Note: the PDK is modified. The flow below ran on ASAP7 with modified .lib files, in which the cells' delays, pin capacitances and power were randomly rescaled. The results are therefore not those of the original ASAP7. The other PDK files (.lef, .gds, wire RC) are unchanged.

==> src/rtl/spike_edge_encoder_pkg.sv <==
// ---------------------------------------------------------------------------
// spike_pkg: edge-mode encodings, default widths and the raw edge helper. Rev 1.0
// ---------------------------------------------------------------------------
`default_nettype none

package spike_pkg;

   localparam logic [1:0] EDGE_RISE = 2'b00;
   localparam logic [1:0] EDGE_FALL = 2'b01;
   localparam logic [1:0] EDGE_BOTH = 2'b10;
   localparam logic [1:0] EDGE_OFF  = 2'b11;

   localparam int DEF_N_CH        = 8;
   localparam int DEF_SYNC_STAGES = 2;
   localparam int DEF_REFR_W      = 4;
   localparam int DEF_CNT_W       = 8;

   function automatic logic edge_detect(input logic [1:0] mode,
                                        input logic       s,
                                        input logic       p);
      logic e;
      e = 1'b0;
      case (mode)
         EDGE_RISE: e = s & ~p;
         EDGE_FALL: e = ~s & p;
         EDGE_BOTH: e = s ^ p;
         default:   e = 1'b0;
      endcase
      return e;
   endfunction

endpackage

`default_nettype wire

==> src/rtl/spike_edge_encoder_if.sv <==
// ---------------------------------------------------------------------------
// spike_edge_encoder_if: control, input trains and spike/count outputs. Rev 1.0
// ---------------------------------------------------------------------------
`default_nettype none

interface spike_edge_encoder_if #(
   parameter int N_CH   = 8,
   parameter int REFR_W = 4,
   parameter int CNT_W  = 8
);
   logic                    boot_mode;
   logic [1:0]              edge_mode;
   logic [REFR_W-1:0]       refr_len;
   logic                    cnt_clear;
   logic [N_CH-1:0]         input_signal;
   logic [N_CH-1:0]         edge_spike;
   logic                    spike_any;
   logic [N_CH*CNT_W-1:0]   spike_count;
   logic [N_CH-1:0]         count_sat;

   modport master (
      output boot_mode, edge_mode, refr_len, cnt_clear, input_signal,
      input  edge_spike, spike_any, spike_count, count_sat
   );

   modport slave (
      input  boot_mode, edge_mode, refr_len, cnt_clear, input_signal,
      output edge_spike, spike_any, spike_count, count_sat
   );
endinterface

`default_nettype wire

==> src/rtl/spike_edge_encoder_channel.sv <==
// ---------------------------------------------------------------------------
// spike_edge_channel: per-channel sync, edge detect, refractory and counter. Rev 1.0
// ---------------------------------------------------------------------------
`default_nettype none

module spike_edge_channel
   import spike_pkg::*;
#(
   parameter int SYNC_STAGES = DEF_SYNC_STAGES,
   parameter int REFR_W      = DEF_REFR_W,
   parameter int CNT_W       = DEF_CNT_W
) (
   input  wire logic              clk,
   input  wire logic              rst,
   input  wire logic              boot_mode_i,
   input  wire logic [1:0]        edge_mode_i,
   input  wire logic [REFR_W-1:0] refr_len_i,
   input  wire logic              cnt_clear_i,
   input  wire logic              input_i,
   output      logic              spike_o,
   output      logic              accept_o,
   output      logic [CNT_W-1:0]  count_o,
   output      logic              sat_o
);

   localparam logic [CNT_W-1:0] CNT_MAX = '1;

   logic              s_w;
   logic              raw_w;
   logic              accept_w;
   logic              p_q;
   logic              spike_q;
   logic              sat_q;
   logic [REFR_W-1:0] r_q, r_d;
   logic [CNT_W-1:0]  cnt_q, cnt_d;

   generate
      if (SYNC_STAGES == 0) begin : g_nosync
         assign s_w = input_i;
      end else begin : g_sync
         logic [SYNC_STAGES-1:0] sync_q;
         always_ff @(posedge clk) begin
            if (rst) begin
               sync_q <= '0;
            end else begin
               sync_q[0] <= input_i;
               for (int k = 1; k < SYNC_STAGES; k++) begin
                  sync_q[k] <= sync_q[k-1];
               end
            end
         end
         assign s_w = sync_q[SYNC_STAGES-1];
      end
   endgenerate

   always_comb begin
      raw_w    = edge_detect(edge_mode_i, s_w, p_q);
      accept_w = raw_w & ~boot_mode_i & (r_q == '0);
   end

   // The refractory counter only loads on an accepted edge, so refr_len
   // changes never disturb a count already in flight.
   always_comb begin
      r_d = r_q;
      if (!boot_mode_i) begin
         if (r_q != '0) begin
            r_d = r_q - REFR_W'(1);
         end else if (raw_w) begin
            r_d = refr_len_i;
         end
      end
   end

   always_comb begin
      cnt_d = cnt_q;
      if (cnt_clear_i) begin
         cnt_d = CNT_W'(accept_w);
      end else if (accept_w && (cnt_q != CNT_MAX)) begin
         cnt_d = cnt_q + CNT_W'(1);
      end
   end

   // p follows s even in boot mode so leaving boot never fakes an edge.
   always_ff @(posedge clk) begin
      if (rst) begin
         p_q     <= 1'b0;
         r_q     <= '0;
         cnt_q   <= '0;
         spike_q <= 1'b0;
         sat_q   <= 1'b0;
      end else begin
         p_q     <= s_w;
         r_q     <= r_d;
         cnt_q   <= cnt_d;
         spike_q <= accept_w;
         sat_q   <= (cnt_q == CNT_MAX);
      end
   end

   assign spike_o  = spike_q;
   assign accept_o = accept_w;
   assign count_o  = cnt_q;
   assign sat_o    = sat_q;

endmodule

`default_nettype wire

==> src/rtl/spike_edge_encoder.sv <==
// ---------------------------------------------------------------------------
// spike_edge_encoder: N_CH edge-to-spike channels plus the spike_any flag. Rev 1.0
// ---------------------------------------------------------------------------
`default_nettype none

module spike_edge_encoder
   import spike_pkg::*;
#(
   parameter int N_CH        = DEF_N_CH,
   parameter int SYNC_STAGES = DEF_SYNC_STAGES,
   parameter int REFR_W      = DEF_REFR_W,
   parameter int CNT_W       = DEF_CNT_W
) (
   input wire logic           clk,
   input wire logic           rst,
   spike_edge_encoder_if.slave bus
);

   logic [N_CH-1:0] accept_w;
   logic            spike_any_d;
   logic            spike_any_q;

   generate
      for (genvar i = 0; i < N_CH; i++) begin : g_ch
         spike_edge_channel #(
            .SYNC_STAGES (SYNC_STAGES),
            .REFR_W      (REFR_W),
            .CNT_W       (CNT_W)
         ) u_ch (
            .clk         (clk),
            .rst         (rst),
            .boot_mode_i (bus.boot_mode),
            .edge_mode_i (bus.edge_mode),
            .refr_len_i  (bus.refr_len),
            .cnt_clear_i (bus.cnt_clear),
            .input_i     (bus.input_signal[i]),
            .spike_o     (bus.edge_spike[i]),
            .accept_o    (accept_w[i]),
            .count_o     (bus.spike_count[i*CNT_W +: CNT_W]),
            .sat_o       (bus.count_sat[i])
         );
      end
   endgenerate

   // Registered from the accept vector so it lines up with edge_spike.
   always_comb begin
      spike_any_d = |accept_w;
   end

   always_ff @(posedge clk) begin
      if (rst) begin
         spike_any_q <= 1'b0;
      end else begin
         spike_any_q <= spike_any_d;
      end
   end

   assign bus.spike_any = spike_any_q;

endmodule

`default_nettype wire

==> src/flat_wrapper.sv <==
// flat-port wrapper written by rule: the top's interface ports become plain ports
module spike_edge_encoder_flat import spike_pkg::*;
#(
   parameter int N_CH        = DEF_N_CH,
   parameter int SYNC_STAGES = DEF_SYNC_STAGES,
   parameter int REFR_W      = DEF_REFR_W,
   parameter int CNT_W       = DEF_CNT_W
)
  (clk, rst, bus_boot_mode, bus_edge_mode, bus_refr_len, bus_cnt_clear, bus_input_signal, bus_edge_spike, bus_spike_any, bus_spike_count, bus_count_sat);
  spike_edge_encoder_if #(.N_CH(N_CH), .REFR_W(REFR_W), .CNT_W(CNT_W)) bus_i ();
  input wire logic clk;
  input wire logic rst;
  input wire logic [$bits(bus_i.boot_mode)-1:0] bus_boot_mode;
  input wire logic [$bits(bus_i.edge_mode)-1:0] bus_edge_mode;
  input wire logic [$bits(bus_i.refr_len)-1:0] bus_refr_len;
  input wire logic [$bits(bus_i.cnt_clear)-1:0] bus_cnt_clear;
  input wire logic [$bits(bus_i.input_signal)-1:0] bus_input_signal;
  output wire logic [$bits(bus_i.edge_spike)-1:0] bus_edge_spike;
  output wire logic [$bits(bus_i.spike_any)-1:0] bus_spike_any;
  output wire logic [$bits(bus_i.spike_count)-1:0] bus_spike_count;
  output wire logic [$bits(bus_i.count_sat)-1:0] bus_count_sat;
  assign bus_i.boot_mode = bus_boot_mode;
  assign bus_i.edge_mode = bus_edge_mode;
  assign bus_i.refr_len = bus_refr_len;
  assign bus_i.cnt_clear = bus_cnt_clear;
  assign bus_i.input_signal = bus_input_signal;
  assign bus_edge_spike = bus_i.edge_spike;
  assign bus_spike_any = bus_i.spike_any;
  assign bus_spike_count = bus_i.spike_count;
  assign bus_count_sat = bus_i.count_sat;
  spike_edge_encoder #(.N_CH(N_CH), .SYNC_STAGES(SYNC_STAGES), .REFR_W(REFR_W), .CNT_W(CNT_W)) u_core (.clk(clk), .rst(rst), .bus(bus_i));
endmodule
==> config.mk <==
export PLATFORM = asap7
export DESIGN_NAME = spike_edge_encoder_flat
export DESIGN_NICKNAME = d
export VERILOG_FILES = /design/src/rtl/spike_edge_encoder_pkg.sv /design/src/rtl/spike_edge_encoder_if.sv /design/src/rtl/spike_edge_encoder_channel.sv /design/src/rtl/spike_edge_encoder.sv /design/src/flat_wrapper.sv
export SDC_FILE = /design/constraint.sdc
export NUM_CORES = 1
export LEC_CHECK = 0
export ABC_AREA = 1
export BC_NLDM_LIB_FILES = /design/modified/asap7sc7p5t_AO_RVT_FF_nldm_211120.lib /design/modified/asap7sc7p5t_INVBUF_RVT_FF_nldm_220122.lib /design/modified/asap7sc7p5t_OA_RVT_FF_nldm_211120.lib /design/modified/asap7sc7p5t_SIMPLE_RVT_FF_nldm_211120.lib /design/modified/asap7sc7p5t_SEQ_RVT_FF_nldm_220123.lib
export BUFFER_PORTS_ARGS = -buffer_cell BUFx2_ASAP7_75t_R
export CAP_MARGIN = 5
export CORE_MARGIN = 1
export CORE_UTILIZATION = 55
export CORNER = BC
export CTS_BUF_LIST = BUFx16f_ASAP7_75t_R
export CTS_CLUSTER_DIAMETER = 10
export DETAILED_ROUTE_END_ITERATION = 16
export HOLD_SLACK_MARGIN = 12.0
export PLACE_DENSITY = 0.77
export SLEW_MARGIN = 10
export SYNTH_ARGS = -nofsm -noshare
export SYNTH_HDL_FRONTEND = slang
export SYNTH_SLANG_ARGS = --single-unit
==> constraint.sdc <==
# times in ps, capacitances in fF
create_clock -name clk -period 240 [get_ports clk]
set_input_delay 24 -clock clk [delete_from_list [all_inputs] [get_ports clk]]
set_output_delay 24 -clock clk [all_outputs]
set_load 5 [all_outputs]
==> asap7_excerpts/config.mk <==
# From asap7/config.mk (excerpt)
# The design's config.mk overrides what is set with ?=.
export DONT_USE_CELLS          = *x1p*_ASAP7* *xp*_ASAP7*
export DONT_USE_CELLS          += SDF* ICG*
export PLACE_DENSITY ?= 0.60
export MIN_ROUTING_LAYER       ?= M2
export MIN_CLK_ROUTING_LAYER   ?= M4
export MAX_ROUTING_LAYER       ?= M7
==> asap7_excerpts/tech.lef <==
# From asap7/lef/asap7_tech_1x_201209.lef (excerpt)
LAYER M2
  TYPE ROUTING ;
  DIRECTION HORIZONTAL ;
  WIDTH 0.018 ;
  PITCH 0.045 0.036 ;
END M2
LAYER M3
  TYPE ROUTING ;
  DIRECTION VERTICAL ;
  PITCH 0.036 ;
  WIDTH 0.018 ;
END M3
LAYER M4
  TYPE ROUTING ;
  DIRECTION HORIZONTAL ;
  PITCH 0.048 ;
  WIDTH 0.024 ;
END M4
LAYER M5
  TYPE ROUTING ;
  DIRECTION VERTICAL ;
  PITCH 0.048 ;
  WIDTH 0.024 ;
END M5
LAYER M6
  TYPE ROUTING ;
  DIRECTION HORIZONTAL ;
  PITCH 0.064 ;
  WIDTH 0.032 ;
END M6
LAYER M7
  TYPE ROUTING ;
  DIRECTION VERTICAL ;
  PITCH 0.064 ;
  WIDTH 0.032 ;
  TYPE ROUTING ;
  DIRECTION VERTICAL ;
END M7
# From asap7/lef/asap7sc7p5t_28_R_1x_220121a.lef (excerpt)
SITE asap7sc7p5t
  CLASS CORE ;
  SIZE 0.054 BY 0.270 ;
END asap7sc7p5t
==> asap7_excerpts/setRC.tcl <==
# From asap7/setRC.tcl (excerpt)
# kohm/um and fF/um, for estimates until the routed wires are extracted.
set_layer_rc -layer M2 -resistance 4.62311E-02 -capacitance 1.84542E-01
set_layer_rc -layer M3 -resistance 3.63251E-02 -capacitance 1.53955E-01
set_layer_rc -layer M4 -resistance 2.03083E-02 -capacitance 1.89434E-01
set_layer_rc -layer M5 -resistance 1.93005E-02 -capacitance 1.71593E-01
set_layer_rc -layer M6 -resistance 1.18619E-02 -capacitance 1.76146E-01
set_layer_rc -layer M7 -resistance 1.25311E-02 -capacitance 1.47030E-01
set_wire_rc -signal -resistance 3.23151E-02 -capacitance 1.73323E-01
set_wire_rc -clock -resistance 5.13971E-02 -capacitance 1.44549E-01
==> asap7_excerpts/modified/cells.lib <==
/* Modified .lib (not the original ASAP7 values) */
/* Excerpt of the modified library that the flow read. It holds, for a selection of cell families,
   the type with the most total area after synthesis (run 1). It also covers part of the worst setup
   path after synthesis (run 1). Some of that path's arcs have their delay table, with only the
   index points near the path's slews and loads. The other tables are samples, cut to their first
   index points. All files have the units and conditions of the first. Other cells, attributes and
   tables are omitted. */
/* /design/modified/asap7sc7p5t_AO_RVT_FF_nldm_211120.lib (modified) */
library (asap7sc7p5t_AO_RVT_FF_nldm_211120) {
  delay_model : table_lookup;
  capacitive_load_unit (1,ff);
  leakage_power_unit : "1pW";
  time_unit : "1ps";
  voltage_unit : "1V";
  input_threshold_pct_fall : 50;
  input_threshold_pct_rise : 50;
  nom_voltage : 0.77;
  output_threshold_pct_fall : 50;
  output_threshold_pct_rise : 50;
  slew_lower_threshold_pct_fall : 10;
  slew_lower_threshold_pct_rise : 10;
  slew_upper_threshold_pct_fall : 90;
  slew_upper_threshold_pct_rise : 90;
  lu_table_template (delay_template_7x7_x1) {
    variable_1 : input_net_transition;
    variable_2 : total_output_net_capacitance;
  }
  power_lut_template (power_template_7x7_x1) {
    variable_1 : input_transition_time;
    variable_2 : total_output_net_capacitance;
  }
  cell (AOI21x1_ASAP7_75t_R) {
    area : 0.11664;
    leakage_power () {
      value : 100.991;
    }
    pin (Y) {
      direction : output;
      function : "(!A1 * !B) + (!A2 * !B)";
      timing () {
        related_pin : "A2";
        timing_sense : negative_unate;
        timing_type : combinational;
        cell_rise (delay_template_7x7_x1) {
          index_1 ("5, 10");
          index_2 ("0.36, 0.72, 1.44");
          values ( \
            "5.4938, 6.28804, 7.83349", \
            "6.44541, 7.28363, 8.85012" \
          );
        }
      }
      internal_power () {
        related_pin : "B";
        when : "(!A1 * !A2)";
        rise_power (power_template_7x7_x1) {
          index_1 ("5, 10");
          index_2 ("0.36, 0.72");
          values ( \
            "0.328048, 0.332878", \
            "0.322527, 0.325207" \
          );
        }
      }
    }
    pin (A1) {
      direction : input;
      capacitance : 1.1778;
      rise_capacitance : 1.16212;
      fall_capacitance : 1.1778;
    }
    pin (A2) {
      direction : input;
      capacitance : 1.03528;
      rise_capacitance : 1.0344;
      fall_capacitance : 1.03528;
    }
    pin (B) {
      direction : input;
      capacitance : 1.17954;
      rise_capacitance : 1.17954;
      fall_capacitance : 1.17717;
    }
  }
}
/* /design/modified/asap7sc7p5t_INVBUF_RVT_FF_nldm_220122.lib (modified) */
library (asap7sc7p5t_INVBUF_RVT_FF_nldm_211120) {
  lu_table_template (delay_template_7x7_x1) {
    variable_1 : input_net_transition;
    variable_2 : total_output_net_capacitance;
  }
  cell (BUFx2_ASAP7_75t_R) {
    area : 0.0729;
    leakage_power () {
      value : 159.171;
    }
    pin (Y) {
      direction : output;
      function : "A";
      timing () {
        related_pin : "A";
        timing_sense : positive_unate;
        timing_type : combinational;
        cell_rise (delay_template_7x7_x1) {
          index_1 ("5, 10");
          index_2 ("1.44, 2.88, 5.76");
          values ( \
            "13.7313, 16.206, 20.5942", \
            "15.3813, 17.8496, 22.2405" \
          );
        }
      }
    }
    pin (A) {
      direction : input;
      capacitance : 0.721303;
      rise_capacitance : 0.721303;
      fall_capacitance : 0.720883;
    }
  }
  cell (INVx1_ASAP7_75t_R) {
    area : 0.04374;
    leakage_power () {
      value : 28.0499;
    }
    pin (Y) {
      direction : output;
      function : "!A";
      timing () {
        related_pin : "A";
        timing_sense : negative_unate;
        timing_type : combinational;
        cell_rise (delay_template_7x7_x1) {
          index_1 ("5, 10");
          index_2 ("0.72, 1.44");
          values ( \
            "3.75808, 5.18704", \
            "4.82754, 6.40386" \
          );
        }
      }
    }
    pin (A) {
      direction : input;
      capacitance : 0.847808;
      rise_capacitance : 0.847761;
      fall_capacitance : 0.847808;
    }
  }
}
/* /design/modified/asap7sc7p5t_OA_RVT_FF_nldm_211120.lib (modified) */
library (asap7sc7p5t_OA_RVT_FF_nldm_211120) {
  lu_table_template (delay_template_7x7_x1) {
    variable_1 : input_net_transition;
    variable_2 : total_output_net_capacitance;
  }
  power_lut_template (power_template_7x7_x1) {
    variable_1 : input_transition_time;
    variable_2 : total_output_net_capacitance;
  }
  cell (OAI21x1_ASAP7_75t_R) {
    area : 0.11664;
    leakage_power () {
      value : 84.2486;
    }
    pin (Y) {
      direction : output;
      function : "(!A1 * !A2) + (!B)";
      timing () {
        related_pin : "A1";
        timing_sense : negative_unate;
        timing_type : combinational;
        cell_rise (delay_template_7x7_x1) {
          index_1 ("5, 10");
          index_2 ("0.72, 1.44, 2.88");
          values ( \
            "5.56559, 6.96423, 9.67031", \
            "6.66455, 8.04124, 10.7556" \
          );
        }
      }
      internal_power () {
        related_pin : "B";
        when : "(!A1 * A2)";
        rise_power (power_template_7x7_x1) {
          index_1 ("5, 10, 20");
          index_2 ("0.72, 1.44");
          values ( \
            "0.67698, 0.69007", \
            "0.661297, 0.669196", \
            "0.661484, 0.667479" \
          );
        }
      }
    }
    pin (A1) {
      direction : input;
      capacitance : 1.28878;
      rise_capacitance : 1.28878;
      fall_capacitance : 1.27392;
    }
    pin (A2) {
      direction : input;
      capacitance : 1.12208;
      rise_capacitance : 1.12071;
      fall_capacitance : 1.12208;
    }
    pin (B) {
      direction : input;
      capacitance : 1.43405;
      rise_capacitance : 1.4334;
      fall_capacitance : 1.43405;
    }
  }
}
/* /design/modified/asap7sc7p5t_SIMPLE_RVT_FF_nldm_211120.lib (modified) */
library (asap7sc7p5t_SIMPLE_RVT_FF_nldm_250407) {
  lu_table_template (delay_template_7x7) {
    variable_1 : input_net_transition;
    variable_2 : total_output_net_capacitance;
  }
  cell (AND2x2_ASAP7_75t_R) {
    area : 0.08748;
    cell_leakage_power : 78.595;
    leakage_power () {
      value : 78.595;
    }
    pin (Y) {
      direction : output;
      function : "(A * B)";
      timing () {
        related_pin : "A";
        timing_sense : positive_unate;
        timing_type : combinational;
        cell_rise (delay_template_7x7) {
          index_1 ("5, 10, 20");
          index_2 ("1.44, 2.88, 5.76");
          values ( \
            "13.0472, 15.2813, 19.1351", \
            "13.9181, 16.15, 19.9987", \
            "15.4723, 17.7161, 21.5762" \
          );
        }
      }
    }
    pin (A) {
      direction : input;
      capacitance : 0.503319;
      rise_capacitance : 0.503319;
      fall_capacitance : 0.49327;
    }
    pin (B) {
      direction : input;
      capacitance : 0.51354;
      rise_capacitance : 0.512764;
      fall_capacitance : 0.51354;
    }
  }
  cell (NAND2x1_ASAP7_75t_R) {
    area : 0.08748;
    cell_leakage_power : 84.7064;
    leakage_power () {
      value : 84.7064;
    }
    pin (Y) {
      direction : output;
      function : "(!A) + (!B)";
      timing () {
        related_pin : "B";
        timing_sense : negative_unate;
        timing_type : combinational;
        cell_rise (delay_template_7x7) {
          index_1 ("10, 20, 40");
          index_2 ("1.44, 2.88, 5.76, 11.52");
          values ( \
            "11.1064, 15.557, 24.225, 41.278", \
            "14.3808, 19.3366, 28.0206, 45.1354", \
            "19.0288, 25.5348, 35.7129, 52.9232" \
          );
        }
      }
    }
    pin (A) {
      direction : input;
      capacitance : 0.949502;
      rise_capacitance : 0.949502;
      fall_capacitance : 0.919873;
    }
    pin (B) {
      direction : input;
      capacitance : 0.950884;
      rise_capacitance : 0.949467;
      fall_capacitance : 0.950884;
    }
  }
  cell (NOR2x1_ASAP7_75t_R) {
    area : 0.08748;
    cell_leakage_power : 39.4507;
    leakage_power () {
      value : 39.4507;
    }
    pin (Y) {
      direction : output;
      function : "(!A * !B)";
      timing () {
        related_pin : "A";
        timing_sense : negative_unate;
        timing_type : combinational;
        cell_fall (delay_template_7x7) {
          index_1 ("20, 40, 80");
          index_2 ("1.44, 2.88");
          values ( \
            "13.7054, 17.7281", \
            "17.7111, 22.9389", \
            "23.02, 29.9222" \
          );
        }
      }
    }
    pin (A) {
      direction : input;
      capacitance : 1.34001;
      rise_capacitance : 1.29488;
      fall_capacitance : 1.34001;
    }
    pin (B) {
      direction : input;
      capacitance : 1.35815;
      rise_capacitance : 1.35815;
      fall_capacitance : 1.35574;
    }
  }
  cell (OR2x2_ASAP7_75t_R) {
    area : 0.08748;
    cell_leakage_power : 93.9831;
    leakage_power () {
      value : 93.9831;
    }
    pin (Y) {
      direction : output;
      function : "(A) + (B)";
      timing () {
        related_pin : "B";
        timing_sense : positive_unate;
        timing_type : combinational;
        cell_fall (delay_template_7x7) {
          index_1 ("20, 40");
          index_2 ("1.44, 2.88, 5.76");
          values ( \
            "14.9363, 16.6916, 19.6501", \
            "18.2562, 20.0755, 23.0882" \
          );
        }
      }
    }
    pin (A) {
      direction : input;
      capacitance : 0.591343;
      rise_capacitance : 0.578356;
      fall_capacitance : 0.591343;
    }
    pin (B) {
      direction : input;
      capacitance : 0.589203;
      rise_capacitance : 0.589203;
      fall_capacitance : 0.588615;
    }
  }
  cell (XOR2x2_ASAP7_75t_R) {
    area : 0.16038;
    cell_leakage_power : 253.929;
    leakage_power () {
      value : 253.929;
    }
    pin (Y) {
      direction : output;
      function : "(A * !B) + (!A * B)";
      timing () {
        related_pin : "A";
        timing_sense : non_unate;
        timing_type : combinational;
        cell_rise (delay_template_7x7) {
          index_1 ("5, 10, 20");
          index_2 ("1.44, 2.88");
          values ( \
            "29.1039, 32.3611", \
            "30.9526, 34.2151", \
            "34.1678, 37.433" \
          );
        }
      }
    }
    pin (A) {
      direction : input;
      capacitance : 1.21491;
      rise_capacitance : 1.12084;
      fall_capacitance : 1.21491;
    }
    pin (B) {
      direction : input;
      capacitance : 1.31972;
      rise_capacitance : 1.31972;
      fall_capacitance : 1.31174;
    }
  }
}
/* /design/modified/asap7sc7p5t_SEQ_RVT_FF_nldm_220123.lib (modified) */
library (asap7sc7p5t_SEQ_RVT_FF_nldm_220123) {
  lu_table_template (delay_template_7x7) {
    variable_1 : input_net_transition;
    variable_2 : total_output_net_capacitance;
  }
  power_lut_template (passive_power_template_7x1) {
    variable_1 : input_transition_time;
  }
  cell (DFFHQNx1_ASAP7_75t_R) {
    area : 0.2916;
    leakage_power () {
      value : 254.68;
    }
    pin (QN) {
      direction : output;
      function : "IQN";
      timing () {
        related_pin : "CLK";
        timing_sense : non_unate;
        timing_type : rising_edge;
        cell_rise (delay_template_7x7) {
          index_1 ("5, 10, 20");
          index_2 ("2.88, 5.76");
          values ( \
            "45.5102, 55.265", \
            "47.1573, 56.934", \
            "49.9376, 59.694" \
          );
        }
      }
    }
    pin (CLK) {
      direction : input;
      capacitance : 0.574211;
      rise_capacitance : 0.569194;
      fall_capacitance : 0.574211;
      internal_power () {
        when : "(!D * !QN)";
        fall_power (passive_power_template_7x1) {
          index_1 ("5, 10, 20");
          values ( \
            "1.1752, 1.16571, 1.15727" \
          );
        }
      }
    }
    pin (D) {
      direction : input;
      capacitance : 0.683485;
      rise_capacitance : 0.683485;
      fall_capacitance : 0.681182;
    }
    ff (IQN,IQNN) {
      clocked_on : "CLK";
      next_state : "!D";
    }
  }
}
Results with the modified .lib:
After elaboration in Yosys (flattened, before gate mapping)
Index checks and enable logic that the tools add are counted.
{"block": "totals", "regBits": 137, "latchBits": 0, "ramBits": 0, "romBits": 0, "inputBits": 18, "elab_cells": 239, "mem_count": 0}
{"block": "op_classes", "add_sub_neg": 16, "multipliers": 0, "n_div": 0, "magnitude_cmp": 0, "n_eq_ne": 18, "n_shift": 0, "mux": 40, "bitwise": 57, "reduce_logical": 51}
{"operator": "$add 8x1->8 const B", "n": 8}
{"operator": "$eq 8x8->1 const B", "n": 8}
{"operator": "$mux 4", "n": 16}
{"operator": "$ne 8x8->1 const B", "n": 8}
{"operator": "$and 1x1->1", "n": 32}
{"operator": "$logic_not 4->1", "n": 8}
{"operator": "$reduce_bool 2->1", "n": 16}
{"operator": "$reduce_bool 4->1", "n": 8}
{"operator": "$sub 4x1->4 const B", "n": 8}
{"operator": "$pmux 1 s3", "n": 8}
{"operator": "$not 1->1", "n": 17}
{"operator": "$mux 1", "n": 16}
{"operator": "$reduce_and 2->1", "n": 8}
{"operator": "$logic_and 1x1->1", "n": 8}
{"operator": "$reduce_or 8->1", "n": 1}
{"operator": "$xor 1x1->1", "n": 8}
{"operator": "$eq 2x1->1 const B", "n": 1}
{"operator": "$eq 2x2->1 const B", "n": 1}
{"operator": "$logic_not 2->1", "n": 1}
{"operator": "$reduce_or 2->1", "n": 1}

Longest topological paths before layout
Gate-level depths: netlist (run 1).
{"block": "depth", "word_depth": 8, "depth_mapped": 9, "mapped_depth_nobuf": 9}

By module
From an unflattened synthesis (run 1), not the netlist that was laid out.
{"block": "unflattened", "cells_unflattened": 1033, "hier_area_um2": 119.600}
{"module": "spike_edge_channel", "instances": 8, "cells_per_inst": 128, "area_each_um2": 14.828, "seq_area_each_um2": 4.957}
{"module": "spike_edge_encoder", "instances": 1, "cells_per_inst": 9, "area_each_um2": 0.977, "seq_area_each_um2": 0.292}

Worst setup path after synthesis (run 1)
Ideal clock, no wire load.
{"block": "synth_path", "kind": "register to register", "startpoint": "reg u_core.g_ch[1].u_ch.cnt_q[0]", "endpoint": "reg u_core.g_ch[1].u_ch.cnt_q[6]", "setup_time_ps": 16.5, "arrival_time_ps": 161.3, "slack_ps": 62.3, "path_stages_with_launch": 7, "path_buffers": 0, "synth_period_minus_slack_ps": 177.7, "path_cell_list": "DFFHQNx1 > NOR2x1 > NAND2x1 > OR3x1 > NAND2x2 > OR2x2 > AOI21x1"}
{"block": "synth_via", "elab_chain_len": 2, "word_cells_on_any_way": 3, "cone_classes": "add/sub: 1; eq/ne: 1; reduce/logical: 1"}
{"element": "start, declared", "line_no": "spike_edge_encoder_channel.sv:35", "source": "logic [CNT_W-1:0] cnt_q, cnt_d;"}
{"element": "start signal, assigned", "line_no": "spike_edge_encoder_channel.sv:94", "source": "cnt_q <= cnt_d;"}
{"element": "parallel branches: the longest is 2 deep, another holds $add 8x1->8"}
Parallel ways; which one is timed is not known.
A chain may end at the register's enable or synchronous reset.

Final worst setup path (run 1)
{"block": "layout_path", "startpoint": "reg u_core.g_ch[2].u_ch.r_q[0]", "endpoint": "reg u_core.g_ch[2].u_ch.r_q[2]"}
{"block": "layout_via", "elab_chain_len": 3, "word_cells_on_any_way": 5, "cone_classes": "add/sub: 1; mux: 1; reduce/logical: 3"}
{"element": "start, declared", "line_no": "spike_edge_encoder_channel.sv:34", "source": "logic [REFR_W-1:0] r_q, r_d;"}
{"element": "start signal, assigned", "line_no": "spike_edge_encoder_channel.sv:93", "source": "r_q <= r_d;"}
{"element": "parallel branches: the longest is 3 deep, another holds $sub 4x1->4"}
Parallel ways; which one is timed is not known.

The excerpt's cells in the synthesized netlist (run 1)
{"cell": "DFFHQNx1", "n": 137, "total_area_um2": 39.949}
{"cell": "AOI21x1", "n": 101, "total_area_um2": 11.781}
{"cell": "OAI21x1", "n": 82, "total_area_um2": 9.564}
{"cell": "NAND2x1", "n": 98, "total_area_um2": 8.573}
{"cell": "INVx1", "n": 158, "total_area_um2": 6.911}
{"cell": "OR2x2", "n": 57, "total_area_um2": 4.986}
{"cell": "NOR2x1", "n": 53, "total_area_um2": 4.636}
{"cell": "AND2x2", "n": 51, "total_area_um2": 4.461}
{"cell": "XOR2x2", "n": 20, "total_area_um2": 3.208}
{"cell": "BUFx2", "n": 30, "total_area_um2": 2.187}
{"cell": "other types (17)", "n": 198, "total_area_um2": 20.208}
{"cell": "all cells", "n": 985, "total_area_um2": 116.465}

Worst setup path after synthesis (run 1), arc by arc
Ideal clock, no wire load.
{"block": "synth_launch", "kind": "register to register", "launch_clock_arrival_ps": 0.0}
{"cell": "DFFHQNx1", "arc": "CLK -> QN", "edge_in_out": "rise -> rise", "input_transition_ps": 0.0, "fanout": 5, "load_cap_fF": 5.42, "arc_delay_ps": 52.4}
{"cell": "NOR2x1", "arc": "A -> Y", "edge_in_out": "rise -> fall", "input_transition_ps": 42.9, "fanout": 2, "load_cap_fF": 1.80, "arc_delay_ps": 19.4}
{"cell": "NAND2x1", "arc": "B -> Y", "edge_in_out": "fall -> rise", "input_transition_ps": 21.9, "fanout": 6, "load_cap_fF": 5.56, "arc_delay_ps": 28.1}
{"cell": "OR3x1", "arc": "C -> Y", "edge_in_out": "rise -> rise", "input_transition_ps": 45.0, "fanout": 5, "load_cap_fF": 4.92, "arc_delay_ps": 21.5}
{"cell": "NAND2x2", "arc": "A -> Y", "edge_in_out": "rise -> fall", "input_transition_ps": 22.7, "fanout": 10, "load_cap_fF": 8.02, "arc_delay_ps": 17.6}
{"cell": "OR2x2", "arc": "B -> Y", "edge_in_out": "fall -> fall", "input_transition_ps": 28.8, "fanout": 1, "load_cap_fF": 1.04, "arc_delay_ps": 15.9}
{"cell": "AOI21x1", "arc": "A2 -> Y", "edge_in_out": "fall -> rise", "input_transition_ps": 5.4, "fanout": 1, "load_cap_fF": 0.68, "arc_delay_ps": 6.3}
{"block": "synth_path_end", "arrival_time_ps": 161.3, "t_required_ps": 223.5, "slack_ps": 62.3}

Results with the modified .lib:
==> metrics.md, run 1 <==
| Metric | Value |
|---|---|
| Switch share | 0.277 |
| Synth Register Bits | 137 |
| Post-synth cell types | 27 |
| Warning count from the yosys run | 1 |
| Ys async rst share | 0 |
| Final Hold Fails | 0 |
| Fmax | 5240 MHz |
| Max-Cap Viols | 0 |
| Max Slew Vio Count | 0 |
| Maximum clock path buffer count | 2 |
| M3 wire len | 1050 um |
| Clk sink count | 137 |
| Worst Max-Slew Pin Slew | 123 ps |
| Mapped Area | 116 sq um |
| Fraction of layout cells with a size suffix above 1 | 0.314 |
| Nets@finish | 1121 |
| Final Skew | 8.33 ps |
| Avg Cell Area, Syn | 0.118 sq um |
| Total GRT Usage | 0.0936 |
| Area growth from synthesis to layout | 14.8% |
| Net Count, Synth | 1003 |
| Slew HR | 0.616 |
| Total CTS buffers | 17 |
| Critical path class | flop to flop |
| Clock-pin slew on the worst setup and hold paths | 11 ps |
| Rows | 53 |
| WL per Instance | 1.69 um |
| Largest net degree at the start of global routing | 49 |
| Commonest cells in the netlist | INVx1 (158), DFFHQNx1 (137), AOI21x1 (101), NAND2x1 (98), OAI21x1 (82) |
| Crit path cell chain | NAND2x1 -> NOR2x1 -> INVx1 -> OAI21x1 -> AO21x1 -> AOI21x1 |
| Hold WC Path Type | input port to flop |
| Hold_ws | 13.3 ps |
| CP Data Arrival Time | 229 ps |
| Top-area cell type share of the netlist area | 0.343 |
| Top cells by area, synth | DFFHQNx1 (34%), AOI21x1 (10%), OAI21x1 (8.2%), NAND2x1 (7.4%), INVx1 (5.9%) |
| Sequential power share | 0.371 |
| Seq/Total Area, Yosys | 0.343 |
| Clock power frac | 0.330 |
| Status | finished clean |
| Startpoint Class | flop |
| Antenna diodes | 0 |
| Worst-Skew Late Latency | 57 ps |
| Max VDD drop | 15.0 mV |
| Vias in the first global route | 7568 |
| Die width | 16.6 um |
| Final Util | 0.645 |
| Total grt overflow | 0 |
| CTS tree | built |
| Crit path largest cell delay | 51 ps |
| Top Ports | 99 |
| # DRC | 0 |
| Vias | 8050 |
| Period minus WS final | 191 ps |
| CP Max Fanout | 8 |
| M4 routed WL | 145 um |
| Filler cells | 1117 |
| Starting Density | 0.562 |
| Global placement routability congestion | 0.561 |
| Combinational power share | 0.298 |
| H-tree levels | 4 |
| Core area | 207 sq um |
| Top-count cell post-synth | INVx1 |
| Total negative slack | 0 ps |
| Top FF cell, synth | DFFHQNx1 |
| Drt total wl | 2070 um |
| M2 WL | 830 um |
| Port buffer count | 98 |
| Int Power | 3.53 mW |
| Initial drt markers | 123 |
| Clock root buffer master | BUFx16f |
| PD cells | 36500 nW/um^2 |
| Final ANT Viol Nets | 0 |
| Fin crit share | 0.795 |
| Mapped Cells | 985 |
| Crit end category | flop |
| Worst Path Required | 279 ps |
| 1st-pass router iterations | 4 |
| Final number of setup-violating endpoints | 0 |
| Die area | 274 sq um |
| Finished Layout Cells | 1221 |
| CP max stage cell | DFFHQNx1 |
| RSZ-0062 raised after global routing | false |
| Vias per cell | 6.59 |
| Static Leak | 119 nW |
| First-pass GRT wire length | 3450 um |
| Final Total Pwr | 4.88 mW |
| Post-DP HPWL | 1520 um |
| Die Span Y | 16.6 um |
| Placed insts | 1154 |
| Synth area leader | DFFHQNx1 |
| Switching power | 1.35 mW |
## final cells by class
class                           count  area [sq um]  share of cell area
Multi-Input combinational cell    646          66.2               0.495
Timing Repair Buffer              139          10.3              0.0772
Tap cell                          106          3.09              0.0231
Clock inverter                     12         0.802             0.00600
Sequential cell                   137          39.9               0.299
Clock buffer                       19          6.09              0.0456
Inverter                          162          7.17              0.0537
## path summary, 6_finish.rpt
check                                  startpoint                                    to  slack [ps]  depth (start not counted)
max reg2reg            u_core.g_ch[2].u_ch.r_q[0]            u_core.g_ch[2].u_ch.r_q[2]          49                          6
max                    u_core.g_ch[2].u_ch.r_q[0]            u_core.g_ch[2].u_ch.r_q[2]          49                          6
min reg2reg  u_core.g_ch[2].u_ch.g_sync.sync_q[0]  u_core.g_ch[2].u_ch.g_sync.sync_q[1]          32                          1
min                               bus_refr_len[1]            u_core.g_ch[5].u_ch.r_q[1]          13                          4
## routing by layer
metal	vias up	share of wire	track usage
M1	3388	-	-
M7	-	0	0
M6	0	0	0
M2	4287	0.40	0.211
M4	61	0.070	0.0250
M5	0	0.020	0.0211
M3	314	0.51	0.196
## stage by stage
step / worst slack, ps / cell area (sq um)
4_1_cts: 50.7 / 134
3_3_place_gp: 48.0 / 124
6_report: 49.2 / 134
2_1_floorplan: 62.3 / 116
5_1_grt: 38.1 / 134
3_5_place_dp: 46.7 / 124
## placed cells by master (no fill, tap or decap)
master,Yosys,routed
INVx1,158,162
DFFHQNx1,137,137
BUFx2,30,134
AOI21x1,101,101
NAND2x1,98,98
OAI21x1,82,82
AO21x1,64,64
OR2x2,57,57
NOR2x1,53,53
AND2x2,51,51
OR4x1,34,34
OA21x2,23,23
XOR2x2,20,20
BUFx16f,0,19
OR3x1,16,16
XNOR2x2,10,10
AND3x1,10,10
NAND2x2,9,9
OR3x4,6,6
AOI22x1,6,6
INVx3,0,6
INVx2,3,3
BUFx3,9,3
INVx4,1,2
NOR2x2,2,2
AND5x1,2,2
BUFx6f,1,2
OR2x4,1,1
OR3x2,1,1
INVx5,0,1
## power by group through the flow
stage	Clock, mW	Combinational, mW	Sequential (mW)
4_1_cts	1.62	1.45	1.81
3_5_place_dp	0	1.42	1.85
6_report	1.61	1.45	1.81
5_1_grt	1.65	1.52	1.82
2_1_floorplan	0	1.32	1.84
3_3_place_gp	0	1.42	1.85
## cells by family after synthesis
logic type      share of synthesized area
simple gates                        0.268
compound gates                      0.259
buf+inv                            0.0884
flops                               0.343
xor+xnor                           0.0413
## repair_timing
action                    4_1_cts  5_1_grt
hold buffers                   36        0
hold endpoints to repair       41        0
setup buffers                   0        0
gates resized for setup         0        0
## sequential cells by signal (all words and copies together) (netlist names)
signal,count
u_core.g_ch.u_ch.spike_o,8
u_core.g_ch.u_ch.r_q,32
u_core.g_ch.u_ch.sat_o,8
u_core.g_ch.u_ch.count_o,64
u_core.g_ch.u_ch.g_sync.sync_q,16
u_core.g_ch.u_ch.p_q,8
u_core.bus.spike_any,1
## critical path: cells and delay by family, from the launching register on
family                 cells  cell delay (ps)
AO/OA/AOI/OAI              3               43
buffers and inverters      1               19
flip-flops                 1               51
AND/OR/NAND/NOR            2               58
Power figures use the tool's default switching activity.
==> inputs of run 2 (changes only) <==
--- a/config.mk
+++ b/config.mk
@@ -10,13 +10,13 @@
 export BUFFER_PORTS_ARGS = -buffer_cell BUFx2_ASAP7_75t_R
 export CAP_MARGIN = 5
 export CORE_MARGIN = 1
-export CORE_UTILIZATION = 55
+export CORE_UTILIZATION = 54
 export CORNER = BC
 export CTS_BUF_LIST = BUFx16f_ASAP7_75t_R
 export CTS_CLUSTER_DIAMETER = 10
 export DETAILED_ROUTE_END_ITERATION = 16
 export HOLD_SLACK_MARGIN = 12.0
-export PLACE_DENSITY = 0.77
+export PLACE_DENSITY = 0.79
 export SLEW_MARGIN = 10
 export SYNTH_ARGS = -nofsm -noshare
 export SYNTH_HDL_FRONTEND = slang
==> constraint.sdc (replaced) <==
# times in ps, capacitances in fF
create_clock -name clk -period 170 [get_ports clk]
set_input_delay 17 -clock clk [delete_from_list [all_inputs] [get_ports clk]]
set_output_delay 17 -clock clk [all_outputs]
set_load 5 [all_outputs]
Results with the modified .lib:
==> metrics.md, run 2 (same netlist as run 1, synthesis figures left out) <==
| Metric | Value |
|---|---|
| Status | finished with violations |
| Failing checks | negative setup slack |
| Total GRT Usage | 0.0989 (+0.00530) |
| Maximum clock path buffer count | 2 (unchanged) |
| Antenna diodes | 0 (unchanged) |
| Static Leak | 144 nW (+21%) |
| R2R Path Start | u_core.g_ch[7].u_ch.g_sync.sync_q[1] |
| Rows | 54 (+1.9%) |
| Top Ports | 99 (unchanged) |
| Global placement routability congestion | 0.564 (+0.46%) |
| WL per Instance | 1.69 um (-0.35%) |
| Crit path cell chain | NAND2x1 -> AOI21x1 -> INVx1 -> AOI21x1 -> BUFx3 -> NAND2x2 -> INVx2 -> NAND2x2 -> OAI21x1 |
| Crit end category | flop |
| Final Total Pwr | 7.29 mW (+49%) |
| # DRC | 0 (unchanged) |
| First-pass GRT wire length | 3690 um (+6.9%) |
| Initial drt markers | 126 (+2.4%) |
| Total negative slack | -6.02 ps (-6.02 ps) |
| Commonest cells after routing, fill and taps aside | INVx1 (161), BUFx2 (138), DFFHQNx1 (133) |
| Die width | 16.7 um (+0.81%) |
| Post-DP HPWL | 1630 um (+7.2%) |
| Hold_ws | 7.77 ps (-5.54 ps) |
| Max Slew Vio Count | 0 (unchanged) |
| CTS tree | built |
| Core area | 213 sq um (+3.0%) |
| Reg2reg path depth | 9 (+3) |
| Clock-pin slew on the worst setup and hold paths | 11 ps (about the same) |
| Worst-Skew Late Latency | 65 ps (+8 ps) |
| Startpoint Class | flop |
| Clock root buffer master | BUFx16f |
| Final Skew | 17.5 ps (+9.19 ps) |
| Port buffer count | 98 (unchanged) |
| CP Launch Point | u_core.g_ch[7].u_ch.g_sync.sync_q[1] |
| Period minus WS final | 172 ps (-18.3 ps) |
| Critical Path Sink | u_core.g_ch[7].u_ch.count_o[0] |
| H-tree levels | 4 (unchanged) |
| CP Max Fanout | 5 (-3) |
| Area growth from synthesis to layout | 23.6% |
| Crit path largest cell delay | 49 ps (-3 ps) |
| Nets@finish | 1229 (+9.6%) |
| CP max stage cell | DFFHQNx1 |
| Vias per cell | 6.53 (-0.92%) |
| Worst Path Required | 213 ps (-66 ps) |
| Clk sink count | 137 (unchanged) |
| Final ANT Viol Nets | 0 (unchanged) |
| 1st-pass router iterations | 4 (unchanged) |
| Final Util | 0.675 (+0.0293) |
| Critical path class | flop to flop |
| Final Worst Setup Slack | -2.46 ps (-51.7 ps) |
| Number of flip-flops in the largest register | 64 (unchanged) |
| Drt total wl | 2250 um (+8.7%) |
| PD cells | 50600 nW/um^2 (+39%) |
| Total grt overflow | 0 (unchanged) |
| Hold WC Path Type | input port to flop |
| Flop-to-flop setup slack | -2 ps (-52 ps) |
| Die Span Y | 16.7 um (+0.81%) |
| Final Hold Fails | 0 (unchanged) |
| Die area | 278 sq um (+1.6%) |
| Min-Delay Startpoint | bus_refr_len[2] |
| Vias | 8701 (+8.1%) |
| Total CTS buffers | 17 (unchanged) |
| Fin crit share | 1.01 (+0.220) |
| Worst Max-Slew Pin Slew | 81.4 ps (-41.6 ps) |
| Fraction of layout cells with a size suffix above 1 | 0.386 (+0.0725) |
| Max-Cap Viols | 0 (unchanged) |
| Max VDD drop | 25.9 mV (+73%) |
| Worst r2r dst | u_core.g_ch[7].u_ch.count_o[0] |
| Starting Density | 0.546 (-0.0165) |
| CP Data Arrival Time | 215 ps (-14 ps) |
| Largest net degree at the start of global routing | 31 (-37%) |
| RSZ-0062 raised after global routing | true |
| Slew HR | 0.746 (+0.130) |
| Fmax | 5800 MHz (+11%) |
| Most common cell after layout, fill and taps aside | INVx1 |
| Vias in the first global route | 8204 (+8.4%) |
| Final number of setup-violating endpoints | 5 (+5) |
[run 2: cell types whose count changed in the layout (fill, tap and decap cells not counted), sizes merged]
cell,delta
INV,+1
BUF,+108
[run 2: critical path, delay by kind of cell, from the launching register on]
kind / cells / cell delay (ps)
and+or+nand+nor: 3 / 29
DFF: 1 / 49
buffers and inverters: 3 / 34
AOI/OAI and AO/OA: 3 / 36
[run 2: per-stage QoR]
stage | instances | setup slack, ps | area, sq um
2_1_floorplan | 985 | 0.583 | 117
3_3_place_gp | 1234 | 0.986 | 132
3_5_place_dp | 1234 | -0.313 | 132
4_1_cts | 1317 | 0.389 | 142
5_1_grt | 1332 | -4.73 | 144
6_report | 1332 | -2.46 | 144
[run 2: routing by layer]
| metal | up-vias | routed length [um] | global-route usage |
|---|---|---|---|
| M7 | - | 0 | 0 |
| M6 | 0 | 0 | 0 |
| M5 | 0 | 55 | 0.0247 |
| M4 | 68 | 165 | 0.0257 |
| M3 | 378 | 1170 | 0.212 |
| M2 | 4650 | 857 | 0.216 |
| M1 | 3605 | - | - |
[run 2: how the worst min path moves through the flow]
stage / slack (ps) / end / depth (start not counted)
after global placement: 30 / u_core.g_ch[1].u_ch.g_sync.sync_q[0] / 2
after detailed placement: 30 / u_core.g_ch[1].u_ch.g_sync.sync_q[0] / 2
after floorplan: 17 / u_core.g_ch[0].u_ch.g_sync.sync_q[0] / 1
after CTS: 12 / u_core.g_ch[7].u_ch.r_q[3] / 5
after global routing: 12 / u_core.g_ch[5].u_ch.r_q[2] / 5
final: 8 / u_core.g_ch[6].u_ch.r_q[2] / 5
[run 2: timing repair]
action                                  CTS  global route
hold buffers                             48             1
endpoints found under the setup margin    9            39
pin swaps                                 1            12
gates resized for setup                   3            15
setup buffers                             3            18
endpoints found under the hold margin    52             1
[run 2: where the power goes]
part	switching (mW)	total [mW]	leakage (nW)	internal [mW]
registers	0.117	2.49	38.3	2.37
clock network	0.663	2.29	11.8	1.62
logic	1.20	2.51	94.2	1.31
total	1.98	7.29	144	5.31
[run 2: cell type report]
type,count,area [sq um]
Fill cell,1110,69.4
Multi-Input combinational cell,646,66.6
Sequential cell,137,40.0
Timing Repair Buffer,247,20.1
Inverter,162,7.20
Clock buffer,19,6.09
Tap cell,108,3.15
Clock inverter,13,0.831
==> inputs of run 3 (changes only) <==
--- a/config.mk
+++ b/config.mk
@@ -7,16 +7,16 @@
 export LEC_CHECK = 0
 export ABC_AREA = 1
 export BC_NLDM_LIB_FILES = /design/modified/asap7sc7p5t_AO_RVT_FF_nldm_211120.lib /design/modified/asap7sc7p5t_INVBUF_RVT_FF_nldm_220122.lib /design/modified/asap7sc7p5t_OA_RVT_FF_nldm_211120.lib /design/modified/asap7sc7p5t_SIMPLE_RVT_FF_nldm_211120.lib /design/modified/asap7sc7p5t_SEQ_RVT_FF_nldm_220123.lib
-export BUFFER_PORTS_ARGS = -buffer_cell BUFx2_ASAP7_75t_R
 export CAP_MARGIN = 5
 export CORE_MARGIN = 1
-export CORE_UTILIZATION = 54
+export CORE_UTILIZATION = 55
 export CORNER = BC
 export CTS_BUF_LIST = BUFx16f_ASAP7_75t_R
 export CTS_CLUSTER_DIAMETER = 10
 export DETAILED_ROUTE_END_ITERATION = 16
+export DONT_BUFFER_PORTS = 1
 export HOLD_SLACK_MARGIN = 12.0
-export PLACE_DENSITY = 0.79
+export PLACE_DENSITY = 0.76
 export SLEW_MARGIN = 10
 export SYNTH_ARGS = -nofsm -noshare
 export SYNTH_HDL_FRONTEND = slang
Results with the modified .lib:
==> metrics.md, run 3 (same netlist as run 1, synthesis figures left out) <==
| Metric | Value |
|---|---|
| Worst r2r dst | u_core.g_ch[0].u_ch.count_o[0] |
| Die area | 274 sq um (-1.6%) |
| Status | finished clean |
| Switching power | 2.02 mW (+1.9%) |
| Clock power frac | 0.330 (+0.016) |
| Port buffer count | 0 (-100%) |
| Most common cell after layout, fill and taps aside | INVx1 |
| Final ANT Viol Nets | 0 (unchanged) |
| Vias in the first global route | 7893 (-3.8%) |
| Top Layer Used | M5 |
| Number of flip-flops in the largest register | 64 (unchanged) |
| Post-DP HPWL | 1590 um (-2.4%) |
| Fmax | 6060 MHz (+4.6%) |
| Total GRT Usage | 0.101 (+0.00184) |
| WL per Instance | 1.78 um (+5.7%) |
| Core area | 207 sq um (-2.9%) |
| Worst-Skew Late Latency | 55 ps (-10 ps) |
| Total negative slack | 0 ps (+6.02 ps) |
| Hold WC Path Type | input port to flop |
| Worst Path Required | 218 ps (+5 ps) |
| M4 routed WL | 184 um (+12%) |
| M2 WL | 870 um (+1.5%) |
| Slew HR | 0.686 (-0.0599) |
| Top Ports | 99 (unchanged) |
| Place WS | 6.15 ps (+6.46 ps) |
| Combinational power share | 0.338 (-0.007) |
| Clock-pin slew on the worst setup and hold paths | 11 ps (about the same) |
| Flop-to-flop setup slack | 5 ps (+8 ps) |
| Nets@finish | 1141 (-7.2%) |
| Vias | 8342 (-4.1%) |
| Critical Path Sink | u_core.g_ch[0].u_ch.count_o[0] |
| Crit end category | flop |
| Finished Layout Cells | 1242 (-6.8%) |
| Max-Cap Viols | 0 (unchanged) |
| Clk sink count | 137 (unchanged) |
| Int Power | 5.48 mW (+3.2%) |
| Placed insts | 1134 (-8.1%) |
| Starting Density | 0.562 (+0.0165) |
| CP Launch Point | u_core.g_ch[0].u_ch.count_o[0] |
| Antenna diodes | 0 (unchanged) |
| H-tree levels | 4 (unchanged) |
| Static Leak | 131 nW (-9.0%) |
| Final instance area | 138 sq um (-4.4%) |
| Worst Max-Slew Pin Slew | 101 ps (+19.2 ps) |
| Die Span Y | 16.6 um (-0.80%) |
| Fraction of layout cells with a size suffix above 1 | 0.338 (-0.0484) |
| Final Total Pwr | 7.49 mW (+2.8%) |
| Final Hold Fails | 0 (unchanged) |
| Reg2reg path depth | 7 (-2) |
| 1st-pass router iterations | 4 (unchanged) |
| Largest net degree at the start of global routing | 44 (+42%) |
| Max Slew Vio Count | 0 (unchanged) |
| Clock root buffer master | BUFx16f |
| Area growth from synthesis to layout | 18.1% |
| Critical path class | flop to flop |
| Final Util | 0.664 (-0.0105) |
| CTS tree | built |
| Die width | 16.6 um (-0.80%) |
| Drt total wl | 2210 um (-1.4%) |
| Switch share | 0.269 (-0.00251) |
| R2R Path Start | u_core.g_ch[0].u_ch.count_o[0] |
| Rows | 53 (-1.9%) |
| Startpoint Class | flop |
| Initial drt markers | 152 (+21%) |
| # DRC | 0 (unchanged) |
| Total CTS buffers | 17 (unchanged) |
| RSZ-0062 raised after global routing | true |
| Maximum clock path buffer count | 2 (unchanged) |
| Final number of setup-violating endpoints | 0 (-5) |
| Total grt overflow | 0 (unchanged) |
| CP Data Arrival Time | 213 ps (-3 ps) |
| Final Worst Setup Slack | 5.10 ps (+7.56 ps) |
| CP Max Fanout | 7 (+2) |
| Commonest cells after routing, fill and taps aside | INVx1 (159), DFFHQNx1 (134), AOI21x1 (101) |
| Area after DPL | 124 sq um (-5.6%) |
| Sequential power share | 0.332 (-0.009) |
| Hold_ws | 14.3 ps (+6.56 ps) |
| Max VDD drop | 22.6 mV (-13%) |
| Vias per cell | 6.72 (+2.8%) |
| Fin crit share | 0.970 (-0.0445) |
| M3 wire len | 1110 um (-4.6%) |
| PD cells | 54500 nW/um^2 (+7.6%) |
| Global placement routability congestion | 0.557 (-1.3%) |
| Period minus WS final | 165 ps (-7.56 ps) |
| Final Skew | 6.40 ps (-11.1 ps) |
| First-pass GRT wire length | 3670 um (-0.49%) |
run 3: changes by cell type in the layout (fill, tap and decap cells not counted), moves of 2 or more:
cell     delta
INVx1       -2
BUFx3      -19
BUFx6f      -4
BUFx16f     +2
BUFx2      -66
run 3: worst min path at each step:
stage	from	endpoint	cells past startpoint
2_1_floorplan	bus_input_signal[0]	u_core.g_ch[0].u_ch.g_sync.sync_q[0]	1
3_3_place_gp	bus_input_signal[5]	u_core.g_ch[5].u_ch.g_sync.sync_q[0]	1
3_5_place_dp	bus_input_signal[5]	u_core.g_ch[5].u_ch.g_sync.sync_q[0]	1
4_1_cts	bus_boot_mode	u_core.g_ch[7].u_ch.r_q[0]	4
5_1_grt	bus_refr_len[3]	u_core.g_ch[7].u_ch.r_q[3]	5
6_report	bus_refr_len[3]	u_core.g_ch[7].u_ch.r_q[3]	5
run 3: critical path, cell delays in order (launching register included):
cell and delay [ps]:
DFFHQNx1 47, OR2x2 21, OR2x2 17, OR3x1 20
NAND2x1 21, OAI21x1 7, BUFx2 16, OAI21x1 6
run 3: power by group through the flow:
stage	clock [mW]	sequential [mW]	combinational [mW]
4_1_cts	2.48	2.48	2.53
2_1_floorplan	0	2.61	1.87
5_1_grt	2.53	2.49	2.64
3_3_place_gp	0	2.54	2.40
3_5_place_dp	0	2.54	2.41
6_report	2.47	2.49	2.54
run 3: area by class of cell:
type | instances | area (sq um)
Multi-Input combinational cell | 646 | 66.5
Clock inverter | 11 | 0.846
Clock buffer | 21 | 6.74
Timing Repair Buffer | 159 | 13.2
Inverter | 162 | 7.17
Tap cell | 106 | 3.09
Fill cell | 1042 | 69.5
Sequential cell | 137 | 40.0
run 3: timing repair:
item                                    CTS  global route
hold endpoints to repair                134             0
hold buffers                             74             0
endpoints found under the setup margin    0            11
setup buffers                             0             2
run 3: layer usage:
| layer | up-vias | global-route usage |
|---|---|---|
| M7 | - | 0 |
| M6 | 0 | 0 |
| M5 | 0 | 0.0226 |
| M4 | 67 | 0.0259 |
| M3 | 389 | 0.208 |
| M2 | 4457 | 0.231 |
| M1 | 3429 | - |
